`src/rtl/crypto_pkg.sv`:
```
// Shared constants and state encoding for the session-key XOR stream stage.
package crypto_pkg;

  localparam int BYTE_W        = 8;
  localparam int KEY_BYTES_DEF = 4;

  typedef enum logic [1:0] {
    ST_IDLE    = 2'd0,
    ST_COLLECT = 2'd1,
    ST_CRYPT   = 2'd2
  } state_t;

endpackage

```
`src/rtl/key_stream_xor_key_store.sv`:
```
// Session key register file: one synchronous write port, one asynchronous read port.
module key_store
  import crypto_pkg::*;
#(
  parameter int N  = KEY_BYTES_DEF,
  parameter int AW = 2
) (
  input  logic              clk,
  input  logic              rst,
  input  logic              wr_en,
  input  logic [AW-1:0]     wr_addr,
  input  logic [BYTE_W-1:0] wr_data,
  input  logic [AW-1:0]     rd_addr,
  output logic [BYTE_W-1:0] rd_data
);

  logic [BYTE_W-1:0] mem_q [N];
  logic [BYTE_W-1:0] mem_d [N];

  // Next contents: write the addressed byte when enabled.
  always_comb begin
    mem_d = mem_q;
    if (wr_en) mem_d[wr_addr] = wr_data;
  end

  // Key storage, cleared on reset so a partial key never survives.
  always_ff @(posedge clk) begin
    if (rst) mem_q <= '{default: '0};
    else     mem_q <= mem_d;
  end

  // Asynchronous read of the byte currently used for encryption.
  always_comb rd_data = mem_q[rd_addr];

endmodule

```
`src/rtl/key_stream_xor.sv`:
```
// Collects a session key from the random generator, then XOR-encrypts a byte stream.
//
// state      | meaning
// -----------+------------------------------------------------------------
// ST_IDLE    | no key; waiting for key_load
// ST_COLLECT | rnd_start high, capturing one random byte per rnd_rdy pulse
// ST_CRYPT   | key ready; plaintext accepted, key bytes applied cyclically
module key_stream_xor
  import crypto_pkg::*;
#(
  parameter int KEY_BYTES = KEY_BYTES_DEF,
  parameter int DATA_W    = BYTE_W
) (
  input  logic              clk,
  input  logic              rst,
  input  logic              ena,
  input  logic              key_load,
  input  logic [DATA_W-1:0] rnd_value,
  input  logic              rnd_rdy,
  output logic              rnd_start,
  output logic              key_rdy,
  input  logic [DATA_W-1:0] pt_data,
  input  logic              pt_valid,
  output logic              pt_ready,
  output logic [DATA_W-1:0] ct_data,
  output logic              ct_valid,
  input  logic              ct_ready
);

  localparam int IDX_W = (KEY_BYTES > 1) ? $clog2(KEY_BYTES) : 1;
  localparam logic [IDX_W-1:0] LAST_IDX = IDX_W'(KEY_BYTES - 1);

  state_t            state_q, state_d;
  logic [IDX_W-1:0]  key_cnt_q, key_cnt_d;
  logic [IDX_W-1:0]  key_idx_q, key_idx_d;
  logic              rnd_start_q, rnd_start_d;
  logic              key_rdy_q, key_rdy_d;
  logic              ct_valid_q, ct_valid_d;
  logic [DATA_W-1:0] ct_data_q, ct_data_d;

  logic              cap;
  logic              xfer;
  logic              pop;
  logic [DATA_W-1:0] key_byte;

  key_store #(
    .N  (KEY_BYTES),
    .AW (IDX_W)
  ) u_key_store (
    .clk     (clk),
    .rst     (rst),
    .wr_en   (cap),
    .wr_addr (key_cnt_q),
    .wr_data (rnd_value),
    .rd_addr (key_idx_q),
    .rd_data (key_byte)
  );

  // State register; frozen while ena is low.
  always_ff @(posedge clk) begin
    if (rst)      state_q <= ST_IDLE;
    else if (ena) state_q <= state_d;
  end

  // Next-state decode.
  always_comb begin
    state_d = state_q;
    case (state_q)
      ST_IDLE:    if (key_load) state_d = ST_COLLECT;
      ST_COLLECT: if (cap && key_cnt_q == LAST_IDX) state_d = ST_CRYPT;
      ST_CRYPT:   if (key_load) state_d = ST_COLLECT;
      default:    state_d = ST_IDLE;
    endcase
  end

  // Handshake qualifiers; key_load blocks plaintext so a rekey never races a transfer.
  always_comb begin
    cap      = ena && state_q == ST_COLLECT && rnd_start_q && rnd_rdy;
    pt_ready = ena && state_q == ST_CRYPT && key_rdy_q && !key_load
               && (!ct_valid_q || ct_ready);
    xfer     = pt_valid && pt_ready;
    pop      = ena && ct_valid_q && ct_ready;
  end

  // Datapath next values: key counters, generator handshake and output register.
  always_comb begin
    rnd_start_d = rnd_start_q;
    key_rdy_d   = key_rdy_q;
    key_cnt_d   = key_cnt_q;
    key_idx_d   = key_idx_q;
    ct_valid_d  = ct_valid_q;
    ct_data_d   = ct_data_q;

    case (state_q)
      ST_IDLE: begin
        if (key_load) begin
          rnd_start_d = 1'b1;
          key_cnt_d   = '0;
          key_idx_d   = '0;
        end
      end
      ST_COLLECT: begin
        if (cap) begin
          if (key_cnt_q == LAST_IDX) begin
            rnd_start_d = 1'b0;
            key_rdy_d   = 1'b1;
            key_cnt_d   = '0;
            key_idx_d   = '0;
          end else begin
            key_cnt_d = key_cnt_q + IDX_W'(1);
          end
        end
      end
      ST_CRYPT: begin
        if (key_load) begin
          rnd_start_d = 1'b1;
          key_rdy_d   = 1'b0;
          key_cnt_d   = '0;
          key_idx_d   = '0;
        end
      end
      default: ;
    endcase

    // A held byte is only replaced by a new transfer, so rekey never disturbs it.
    if (xfer) begin
      ct_data_d  = pt_data ^ key_byte;
      ct_valid_d = 1'b1;
      key_idx_d  = (key_idx_q == LAST_IDX) ? '0 : key_idx_q + IDX_W'(1);
    end else if (pop) begin
      ct_valid_d = 1'b0;
    end
  end

  // Datapath registers; frozen while ena is low.
  always_ff @(posedge clk) begin
    if (rst) begin
      rnd_start_q <= 1'b0;
      key_rdy_q   <= 1'b0;
      key_cnt_q   <= '0;
      key_idx_q   <= '0;
      ct_valid_q  <= 1'b0;
      ct_data_q   <= '0;
    end else if (ena) begin
      rnd_start_q <= rnd_start_d;
      key_rdy_q   <= key_rdy_d;
      key_cnt_q   <= key_cnt_d;
      key_idx_q   <= key_idx_d;
      ct_valid_q  <= ct_valid_d;
      ct_data_q   <= ct_data_d;
    end
  end

  assign rnd_start = rnd_start_q;
  assign key_rdy   = key_rdy_q;
  assign ct_valid  = ct_valid_q;
  assign ct_data   = ct_data_q;

endmodule

```
`config.mk`:
```
export PLATFORM = asap7
export DESIGN_NAME = key_stream_xor
export DESIGN_NICKNAME = d
export VERILOG_FILES = /design/src/rtl/crypto_pkg.sv /design/src/rtl/key_stream_xor_key_store.sv /design/src/rtl/key_stream_xor.sv
export SDC_FILE = /design/constraint.sdc
export NUM_CORES = 1
export LEC_CHECK = 0
export BUFFER_PORTS_ARGS = -buffer_cell BUFx2_ASAP7_75t_R
export CAP_MARGIN = 0
export CORE_MARGIN = 3
export CORE_UTILIZATION = 31
export CORNER = BC
export DETAILED_ROUTE_END_ITERATION = 12
export PLACE_DENSITY = 0.49
export SYNTH_ARGS = -nofsm -noshare
export SYNTH_HDL_FRONTEND = slang
export SYNTH_SLANG_ARGS = --single-unit
export TNS_END_PERCENT = 100
```
`constraint.sdc`:
```
# times in ps, capacitances in fF
create_clock -name clk -period 250 [get_ports clk]
set_clock_uncertainty 10 [all_clocks]
set_input_delay 25 -clock clk [delete_from_list [all_inputs] [get_ports clk]]
set_output_delay 25 -clock clk [all_outputs]
set_load 1 [all_outputs]
```
Word level (Yosys, flattened, before mapping)
Index checks and enable logic that the tools add are counted.

storage, ports and cells
  register bits after elaboration = 49
  bits in read-only memories = 0
  latch bits = 0
  memory bits (writable) = 0
  memories = 0
  logic and storage cells = 87
  input port bits = 23
  output and inout port bits = 12

cells by class
  $add $sub $neg = 2
  mux-type cells = 28
  shift operators = 0
  equality and inequality tests = 12
  $mul = 0
  bitwise gates (word level) = 3
  divide/modulo/power cells = 0
  order comparisons = 3
  reductions and logical operators = 28

operators by type and width
  cell                                                      count
  bitwise mux 32 bit                                        1
  two-way mux 8 bit                                         3
  two-way mux 2 bit                                         9
  binary-select mux 8 bit (select 2 bit)                    1
  demux 8 bit (select 2 bit)                                1
  AND reduction 5 bit                                       3
  logical AND 1 bit                                         12
  one-hot mux 2 bit (2 select lines)                        3
  two-way mux 1 bit                                         8
  bitwise XOR 8 bit                                         1
  == test 2 bit, second input constant                      3
  greater-or-equal comparator 3 bit, second input constant  2
  != test 2 bit, second input constant                      3
  inverter 2 -> 3 bit                                       2
  nonzero test 2 bit                                        3
  adder 2 x 1 -> 2 bit, second input constant               2
  != test 2 x 1 -> 1 bit, second input constant             2
  one-hot mux 1 bit (2 select lines)                        2
  AND reduction 2 bit                                       2
  AND reduction 4 bit                                       1
  < comparator 3 x 1 -> 1 bit, second input constant        1
  != test 3 x 1 -> 1 bit, second input constant             1
  != test 3 x 2 -> 1 bit, second input constant             1
  != test 3 bit, second input constant                      1
  other kinds (7)                                           8

Depth between registers and ports, before layout
Gate-level depths: netlist of the first run.

  depth in word-level cells = 8
  depth in mapped cells = 6
  mapped depth without buffers = 4

By module
From an unflattened synthesis of the first run, not the netlist that was laid out.

unflattened totals
  cells, all modules = 287
  area total of the unflattened synthesis = 37.048 µm²

by module, submodules not included
  module          cells an instance  area each (µm²)  sequential area each (µm²)  times used
  key_store       185                23.809           9.331                       1
  key_stream_xor  102                13.239           4.957                       1

Worst setup path before layout of the first run
No wires, ideal clock.

  kind = flip-flop to flip-flop
  start point = reg state_q[0]
  end point = reg u_key_store.mem_q[0] in the netlist's numbering
  required time = 224.8 ps
  library setup time = 15.2 ps
  slack = 67.1 ps
  stages on the path, launching flop included = 6
  buffers on the path = 1
  period minus slack after synthesis = 182.9 ps
  data arrival time = 157.7 ps
  path through = DFFHQNx1 -> INVx3 -> AND5x2 -> BUFx6f -> AO21x1 -> OA211x2

on the way
  cells in the longest elaborated chain, start to end = 4

RTL lines
  element                          line                            source
  from (decl)                      key_stream_xor.sv:33            state_t state_q, state_d;
  from (signal assigned)           key_stream_xor.sv:62            else if (ena) state_q <= state_d;
  == test 2 x 1 -> 1 bit           key_stream_xor.sv:78            cap = ena && state_q == ST_COLLECT && rnd_start_q && rnd_rdy;
  logical AND 1 bit (3 in series)  key_stream_xor.sv:78
  to (signal assigned)             key_stream_xor_key_store.sv:29  else mem_q <= mem_d;
  to (decl)                        key_stream_xor_key_store.sv:17  logic [BYTE_W-1:0] mem_q [N];

No other way between the ends.
A chain may end at the register's enable or synchronous reset.

Worst setup path after layout of the first run
  start point = reg state_q[1]
  end point = out pt_ready

on the way
  cells in the longest elaborated chain, start to end = 5

RTL lines
  element                          line                  source
  == test 2 bit                    key_stream_xor.sv:79  pt_ready = ena && state_q == ST_CRYPT && key_rdy_q && !key_load
  logical AND 1 bit (3 in series)  key_stream_xor.sv:79
  logical AND 1 bit                key_stream_xor.sv:80  && (!ct_valid_q || ct_ready);
  to (decl)                        key_stream_xor.sv:24  output logic pt_ready,

No other way between the ends.

==> impl_metrics.yaml, run 1 <==
power:
  totalPowerFinal_uw: 523
  p_int_uw: 396
  seqPwrFrac: 0.572
  netSwitchingPower_uw: 127
  combPwrFrac: 0.084
  power_density_nw_per_um2: 12300
  p_leak_nw: 27.5
  clkPwrFrac: 0.344
  peakVddDrop_mv: 4.02
  p_sw_frac: 0.243
worst_hold_path:
  hp-class: "primary input to flop"
floorplan:
  rows: 39
  die_h_um: 16.8
  die_w_um: 16.8
  core_sq_um: 114
  die-area_sq_um: 283
  start_util: 0.320
  floorplan.io_pins: 35
timing:
  hold_viol: 0
  final_max_slew_viol_count: 0
  slew_headroom: 0.794
  min_period_over_period: 0.871
  setup-tns-final_ps: 0
  rsz0062_at_grt: "false"
  worst_pin_slew_ps: 65.9
  fin_crit_ps: 218
  setup_violations: 0
  timing.fmax_ghz: 4.59
routing:
  ant_nets: 0
  drcViolationCount: 0
  dr_total_vias: 2681
  via_per_inst: 6.44
  routed_wl_um: 859
  dr.pass1.iters: 3
  wl_per_cell_um: 2.06
  drt_iter0_markers: 57
logic_synthesis:
  synth_top_area_frac: 0.393
  avgSynthCellArea_sq_um: 0.128
  ys_async_sr_fraction: 0
  yosysTopAreaCell: "DFFHQNx1"
  ys_seq_elements: 49
  seq_area_frac_synth: 0.393
  syn-instance-count: 283
  synth_nets: 306
  yosys_warnings: 1
  synth_cell_type_count: 31
  ys_top_cells_by_area: "DFFHQNx1 39%, OA211x2 14%, AO21x1 6.3%, INVx1 6.1%, AOI211x1 5.3%"
  synth_area_sq_um: 36.3
  ys.flop_type: "DFFHQNx1"
cells_and_area:
  insertedDiodeCount: 0
  final_util: 0.374
  multi_input_area_sq_um: 17.9
  fin_nets: 360
  layout-drive-gt1-share: 0.388
  fillers: 589
  area_delta_synth_final_pct: 17.1
  final-seq-area_sq_um: 14.3
  final_area_sq_um: 42.6
critical_path:
  path_class: "flop to output port"
  cp_cell_sequence: "INVx1 > AND5x1 > AND2x2 > BUFx2"
  cp_max_fo: 6
  crit_path_end_kind: "output port"
  critPathSlowestCell: "DFFHQNx1"
  cpPeakStageDelay_ps: 51
  cp-start-kind: "flop"
  required_ps: 215
  critical_path_arrival_ps: 183
clock_tree:
  cts_resized: 0
  cts-root-buf: "BUFx4"
  cts_made_buffers: 5
  postCtsHoldBufs: 19
  clock_tree.htree_level_count: 2
  cts_tree: "built"
  cts.path.max_buffers: 2
  post-cts-setup-buffers: 0
  cts.sinks: 49
  clock_latency_ps: 44
  clkTransAtPathRegs_ps: 21
run:
  drv_cap: 0
grt:
  grt_pass1_vias: 2498
  grt_pass1_wl_mm: 1.32
  grt_use_total: 0.0369
  grt_max_degree: 19
  grt-ovfl-total: 0
placement:
  portBuffers: 34
  gp_congestion: 0.529
  placed_area_sq_um: 40.3
  dp_hpwl_um: 631
outcome:
  status: "completed"
through the flow:
stage	std cells	setup WS, ps	hold slack, ps
final	416	32.3	2.70
after global routing	416	24.7	0.993
after CTS	416	30.8	0.497
after detailed placement	389	47.4	30.5
after global placement	389	48.6	30.6
after floorplan	283	67.1	26.1
synthesized netlist by cell type (all sizes together) (2+ instances only):
cell and count:
NAND2 22, NOR2 4, AND2 5, INV 54, OR3 9, OA211 43
OR2 2, BUF 16, AND5 2, AOI211 11, OR5 2, AO32 9
OA21 3, AND3 2, OR4 3, DFFHQN 49, AO21 26, AND4 9
OAI21 8
worst paths after layout:
kind | from | to | slack, ps | depth (start not counted)
min reg2reg | u_key_store.mem_q[30] | u_key_store.mem_q[30] | 31 | 1
max | state_q[1] | pt_ready | 32 | 4
min | pt_data[7] | ct_data[7] | 3 | 4
max reg2reg | state_q[0] | u_key_store.mem_q[9] | 47 | 5
final cells by class:
cell class,instances,share of cell area
Clock inverter,2,0.00343
Clock buffer,6,0.0175
Tap cell,78,0.0534
Inverter,54,0.0576
Sequential cell,49,0.336
Timing Repair Buffer,63,0.111
Multi-Input combinational cell,164,0.421
worst max-delay path: cells and delay by family, from the launching register on:
| family | cells | cell delay [ps] |
|---|---|---|
| and+or+nand+nor | 2 | 54 |
| buffers and inverters | 2 | 33 |
| DFF | 1 | 51 |
cell families after synthesis:
| kind of cell | share of synthesized area |
|---|---|
| AO/OA/AOI/OAI | 0.334 |
| AND/OR/NAND/NOR | 0.159 |
| flip-flops | 0.393 |
| buffers and inverters | 0.114 |
per-layer routing:
metal / part of all wire / vias to the layer above / GRT usage / wire length [um]
M7: 0 / - / 0 / 0
M6: 0 / 0 / 0 / 0
M5: 0.056 / 0 / 0.0166 / 48
M4: 0.066 / 28 / 0.0117 / 57
M3: 0.45 / 102 / 0.0683 / 388
M2: 0.42 / 1438 / 0.0833 / 365
M1: - / 1113 / - / -
flip-flops by register name, indices dropped and copies added (netlist names):
signal             count
ct_data                8
ct_valid               1
key_cnt_q              2
key_idx_q              2
key_rdy                1
rnd_start              1
state_q                2
u_key_store.mem_q     32
cells in the final DEF (no fill, tap or decap), types with 2 or more instances in the layout:
cell	n
BUFx2	53
INVx1	51
DFFHQNx1	49
OA211x2	43
AO21x1	26
NAND2x1	21
AOI211x1	11
BUFx3	10
OR3x1	9
AND4x1	9
AO32x1	9
OAI21x1	8
AND2x2	5
BUFx4	5
NOR2x1	4
INVx3	3
OR4x1	3
OA21x2	3
OR2x2	2
OR5x1	2
power groups by stage:
| stage | clock, mW | combinational, mW | sequential, mW |
|---|---|---|---|
| after floorplan | 0 | 0.0235 | 0.311 |
| final | 0.180 | 0.0439 | 0.299 |
| after detailed placement | 0 | 0.0376 | 0.311 |
| after CTS | 0.185 | 0.0442 | 0.299 |
| after global placement | 0 | 0.0375 | 0.311 |
| after global routing | 0.191 | 0.0466 | 0.299 |
No activity file was read; power rests on OpenSTA's default activity.
==> run 2: changes to the inputs <==
--- a/config.mk
+++ b/config.mk
@@ -11,6 +11,7 @@
 export CORE_UTILIZATION = 31
 export CORNER = BC
 export DETAILED_ROUTE_END_ITERATION = 12
+export MAX_ROUTING_LAYER = M5
 export PLACE_DENSITY = 0.49
 export SYNTH_ARGS = -nofsm -noshare
 export SYNTH_HDL_FRONTEND = slang
==> impl_metrics.yaml, run 2 (synthesized netlist as in run 1, its figures left out) <==
clock_tree:
  clock_latency_ps: 44
  cts_tree: "built"
  cts-root-buf: "BUFx4"
  cts.sinks: 49
  clkTransAtPathRegs_ps: 24
  post-cts-setup-buffers: 0
  clock_tree.htree_level_count: 2
  cts.path.max_buffers: 2
  cts_made_buffers: 5
routing:
  dr_total_vias: 2731
  routed_wl_um: 885
  wl_m2_um: 377
  m3_length_um: 412
  drcViolationCount: 0
  via_per_inst: 6.58
  ant_nets: 0
  dr.pass1.iters: 4
  wl_per_cell_um: 2.13
  m4WireLength_um: 51
  drt_iter0_markers: 53
outcome:
  status: "completed"
worst_hold_path:
  min_from: "pt_data[0]"
  hp-class: "primary input to flop"
  whs_path_depth: 4
  min_to: "ct_data[0]"
placement:
  dp_hpwl_um: 640
  portBuffers: 34
  placed_cells: 389
  placed_area_sq_um: 40.3
  gp_congestion: 0.576
power:
  peakVddDrop_mv: 3.68
  power_density_nw_per_um2: 11900
  p_leak_nw: 27.3
cells_and_area:
  final_common_cell: "BUFx2"
  fin_nets: 359
  regMostFlops: "u_key_store.mem_q"
  layout_common_cells: "52 x BUFx2, 51 x INVx1, 49 x DFFHQNx1"
  final_util: 0.373
  fillers: 579
  area_delta_synth_final_pct: 16.6
  layout-drive-gt1-share: 0.386
  insertedDiodeCount: 0
  final_area_sq_um: 42.4
  largest_reg_flops: 32
  final_cell_count_no_fill: 415
timing:
  setup_violations: 0
  slew_headroom: 0.806
  rsz0062_at_grt: "false"
  hold_viol: 0
  worst_pin_slew_ps: 62.2
  final_max_slew_viol_count: 0
  fin_crit_ps: 219
  setup-tns-final_ps: 0
  min_period_over_period: 0.875
  timing.fmax_ghz: 4.57
critical_path:
  rr_endpoint: "u_key_store.mem_q[8]"
  required_ps: 215
  cp-start-kind: "flop"
  r2r_slack_ps: 47
  path_class: "flop to output port"
  crit_path_end_kind: "output port"
  r2r_cells: 5
  cp_max_fo: 6
  critical_path_arrival_ps: 184
  r2r_start: "state_q[0]"
grt:
  grt_pass1_vias: 2499
  grt_pass1_wl_mm: 1.35
  grt-ovfl-total: 0
  grt_max_degree: 19
  grt_use_total: 0.0488
floorplan:
  die_w_um: 16.8
  die-area_sq_um: 283
  core_sq_um: 114
  floorplan.io_pins: 35
  die_h_um: 16.8
  start_util: 0.320
  rows: 39
run:
  drv_cap: 0
## run 2: area by class of cell
cell class / instances / area (sq um) / share of cell area
clock buffer: 5 / 0.510 / 0.0120
sequential: 49 / 14.3 / 0.337
inverter: 54 / 2.45 / 0.0578
multi-input combinational: 164 / 17.9 / 0.423
clock inverter: 3 / 0.262 / 0.00619
timing repair buffer: 62 / 4.67 / 0.110
tap: 78 / 2.27 / 0.0537
## run 2: worst max-delay path by stage
stage	from	end	slack [ps]
after global routing	state_q[1]	pt_ready	24
after detailed placement	state_q[0]	u_key_store.mem_q[0]	47
after global placement	state_q[0]	u_key_store.mem_q[0]	48
after floorplan	state_q[0]	u_key_store.mem_q[0]	67
after CTS	state_q[1]	pt_ready	31
final	state_q[1]	pt_ready	31
## run 2: worst max-delay path, cell delays in order, from the launching register on
cell and delay, ps:
DFFHQNx1 51, INVx1 20, AND5x1 36, AND2x2 18, BUFx2 13
## run 2: per-stage QoR
step / hold WS, ps / setup slack (ps) / total power [mW]
6_report: 1.05 / 31.2 / 0.506
5_1_grt: 0.371 / 24.2 / 0.520
4_1_cts: 0.494 / 30.6 / 0.509
3_5_place_dp: 30.5 / 46.9 / 0.349
3_3_place_gp: 30.6 / 47.8 / 0.349
2_1_floorplan: 26.1 / 67.1 / 0.334
## run 2: layer usage
layer  track usage  part of all wire  vias to the layer above
M7               -                 0                        -
M5          0.0147             0.049                        0
M1               -                 -                     1111
M6               -                 0                        0
M3          0.0725              0.47                      106
M4          0.0121             0.058                       29
M2          0.0829              0.43                     1485
## run 2: what timing repair did
| action | CTS | global route |
|---|---|---|
| endpoints found under the hold margin | 44 | 0 |
| resized for setup | 0 | 0 |
| hold buffers | 18 | 0 |
## run 2: power breakdown
part,switching (mW),total (mW),internal [mW]
Combinational,0.0234,0.0437,0.0203
Sequential,0.00301,0.299,0.296
Clock,0.106,0.163,0.0567
==> run 3: changes to the inputs <==
--- a/config.mk
+++ b/config.mk
@@ -11,6 +11,7 @@
 export CORE_UTILIZATION = 31
 export CORNER = BC
 export DETAILED_ROUTE_END_ITERATION = 12
+export HOLD_SLACK_MARGIN = 12.0
 export MAX_ROUTING_LAYER = M5
 export PLACE_DENSITY = 0.49
 export SYNTH_ARGS = -nofsm -noshare
==> impl_metrics.yaml, run 3 (synthesized netlist as in run 1, its figures left out) <==
outcome:
  status: "completed"
timing:
  slew_headroom: 0.804
  rsz0062_at_grt: "false"
  timing.fmax_ghz: 4.57
  hold_viol: 0
  worst_pin_slew_ps: 62.8
  setup-tns-final_ps: 0
  min_period_over_period: 0.875
  final_max_slew_viol_count: 0
  setup_violations: 0
  hold_slack_ps: 13.5
  fin_crit_ps: 219
floorplan:
  core_sq_um: 114
  die_w_um: 16.8
  floorplan.io_pins: 35
  start_util: 0.320
  die-area_sq_um: 283
  die_h_um: 16.8
  rows: 39
critical_path:
  r2r_slack_ps: 45
  cpPeakStageDelay_ps: 51
  cp_max_fo: 6
  critPathSlowestCell: "DFFHQNx1"
  cp-start-kind: "flop"
  r2r_cells: 5
  path_class: "flop to output port"
  critical_path_arrival_ps: 184
  rr_endpoint: "u_key_store.mem_q[0]"
  crit_buf_inv: 2
  r2r_start: "state_q[0]"
  required_ps: 215
  cp_cell_sequence: "INVx1 > AND5x1 > AND2x2 > BUFx2"
  crit_path_end_kind: "output port"
  crit_family: "simple AND/OR/NAND/NOR gates"
worst_hold_path:
  min_to: "ct_data[2]"
  min_from: "pt_data[2]"
  hp-class: "primary input to flop"
  whs_path_depth: 5
cells_and_area:
  layout-drive-gt1-share: 0.434
  final_common_cell: "BUFx2"
  fin_nets: 388
  largest_reg_flops: 32
  layout_common_cells: "81 x BUFx2, 51 x INVx1, 49 x DFFHQNx1"
  regMostFlops: "u_key_store.mem_q"
  final_area_sq_um: 44.5
  area_delta_synth_final_pct: 22.4
  final-seq-area_sq_um: 14.3
  insertedDiodeCount: 0
  multi_input_area_sq_um: 17.9
  fillers: 590
power:
  seqPwrFrac: 0.580
  combPwrFrac: 0.102
  power_density_nw_per_um2: 11600
  p_leak_nw: 28.8
  p_int_uw: 379
  peakVddDrop_mv: 3.69
  netSwitchingPower_uw: 136
  p_sw_frac: 0.264
  clkPwrFrac: 0.318
routing:
  m3_length_um: 431
  via_per_inst: 6.52
  wl_m2_um: 381
  dr.pass1.iters: 4
  wl_per_cell_um: 2.07
  ant_nets: 0
  m4WireLength_um: 61
  dr_total_vias: 2895
  drt_iter0_markers: 52
  drcViolationCount: 0
  routed_wl_um: 917
clock_tree:
  cts_made_buffers: 5
  cts-root-buf: "BUFx4"
  post-cts-setup-buffers: 0
  clock_tree.htree_level_count: 2
  cts_tree: "built"
  cts.path.max_buffers: 2
  cts_resized: 0
  clock_latency_ps: 44
  cts.sinks: 49
  clkTransAtPathRegs_ps: 23
grt:
  grt_use_total: 0.0503
  grt_pass1_vias: 2651
  grt-ovfl-total: 0
  grt_max_degree: 19
  grt_pass1_wl_mm: 1.41
run:
  drv_cap: 0
placement:
  gp_congestion: 0.576
  dp_hpwl_um: 640
  portBuffers: 34
  placed_area_sq_um: 40.3
[run 3: cell types whose count changed in the layout (fill, tap and decap cells not counted), sizes merged]
cell  change
BUF      +29
[run 3: per-stage QoR]
step | cells | total power [mW] | worst slack [ps] | util
after global placement | 389 | 0.349 | 47.8 | 0.354
after detailed placement | 389 | 0.349 | 46.9 | 0.354
after CTS | 444 | 0.517 | 30.6 | 0.391
final | 444 | 0.515 | 31.3 | 0.391
after floorplan | 283 | 0.334 | 67.1 | -
after global routing | 444 | 0.529 | 24.2 | 0.391
[run 3: worst max path at each step]
stage          depth (start not counted)  slack, ps  startpoint              endpoint
5_1_grt                                4         24  state_q[1]              pt_ready
4_1_cts                                4         31  state_q[1]              pt_ready
6_report                               4         31  state_q[1]              pt_ready
3_3_place_gp                           5         48  state_q[0]  u_key_store.mem_q[0]
2_1_floorplan                          5         67  state_q[0]  u_key_store.mem_q[0]
3_5_place_dp                           5         47  state_q[0]  u_key_store.mem_q[0]
[run 3: timing repair]
item / CTS / global route
endpoints found under the setup margin: 0 / 0
endpoints found under the hold margin: 47 / 0
hold buffers: 47 / 0
[run 3: worst reg2reg max path, delay by kind of cell, from the launching register on]
family	cells	stage delay [ps]
AOI/OAI and AO/OA	2	35
buffers and inverters	2	48
DFF	1	57
and+or+nand+nor	1	47
[run 3: routing by layer]
layer	GRT usage	vias up	share of wire
M5	0.0145	0	0.046
M1	-	1169	-
M4	0.0122	31	0.067
M7	-	-	0
M6	-	0	0
M3	0.0759	106	0.47
M2	0.0851	1589	0.42
[run 3: layout make-up]
cell class | count | area share
well taps | 78 | 0.0511
multi-input cells | 164 | 0.403
clock inverters | 3 | 0.00590
clock buffers | 5 | 0.0115
flip-flops and latches | 49 | 0.321
repair buffers | 91 | 0.152
inverters | 54 | 0.0551
[run 3: power groups by stage]
stage	Sequential, mW	Clock, mW	Combinational [mW]
2_1_floorplan	0.311	0	0.0235
3_3_place_gp	0.311	0	0.0376
3_5_place_dp	0.311	0	0.0378
4_1_cts	0.299	0.166	0.0525
5_1_grt	0.299	0.175	0.0550
6_report	0.299	0.164	0.0523
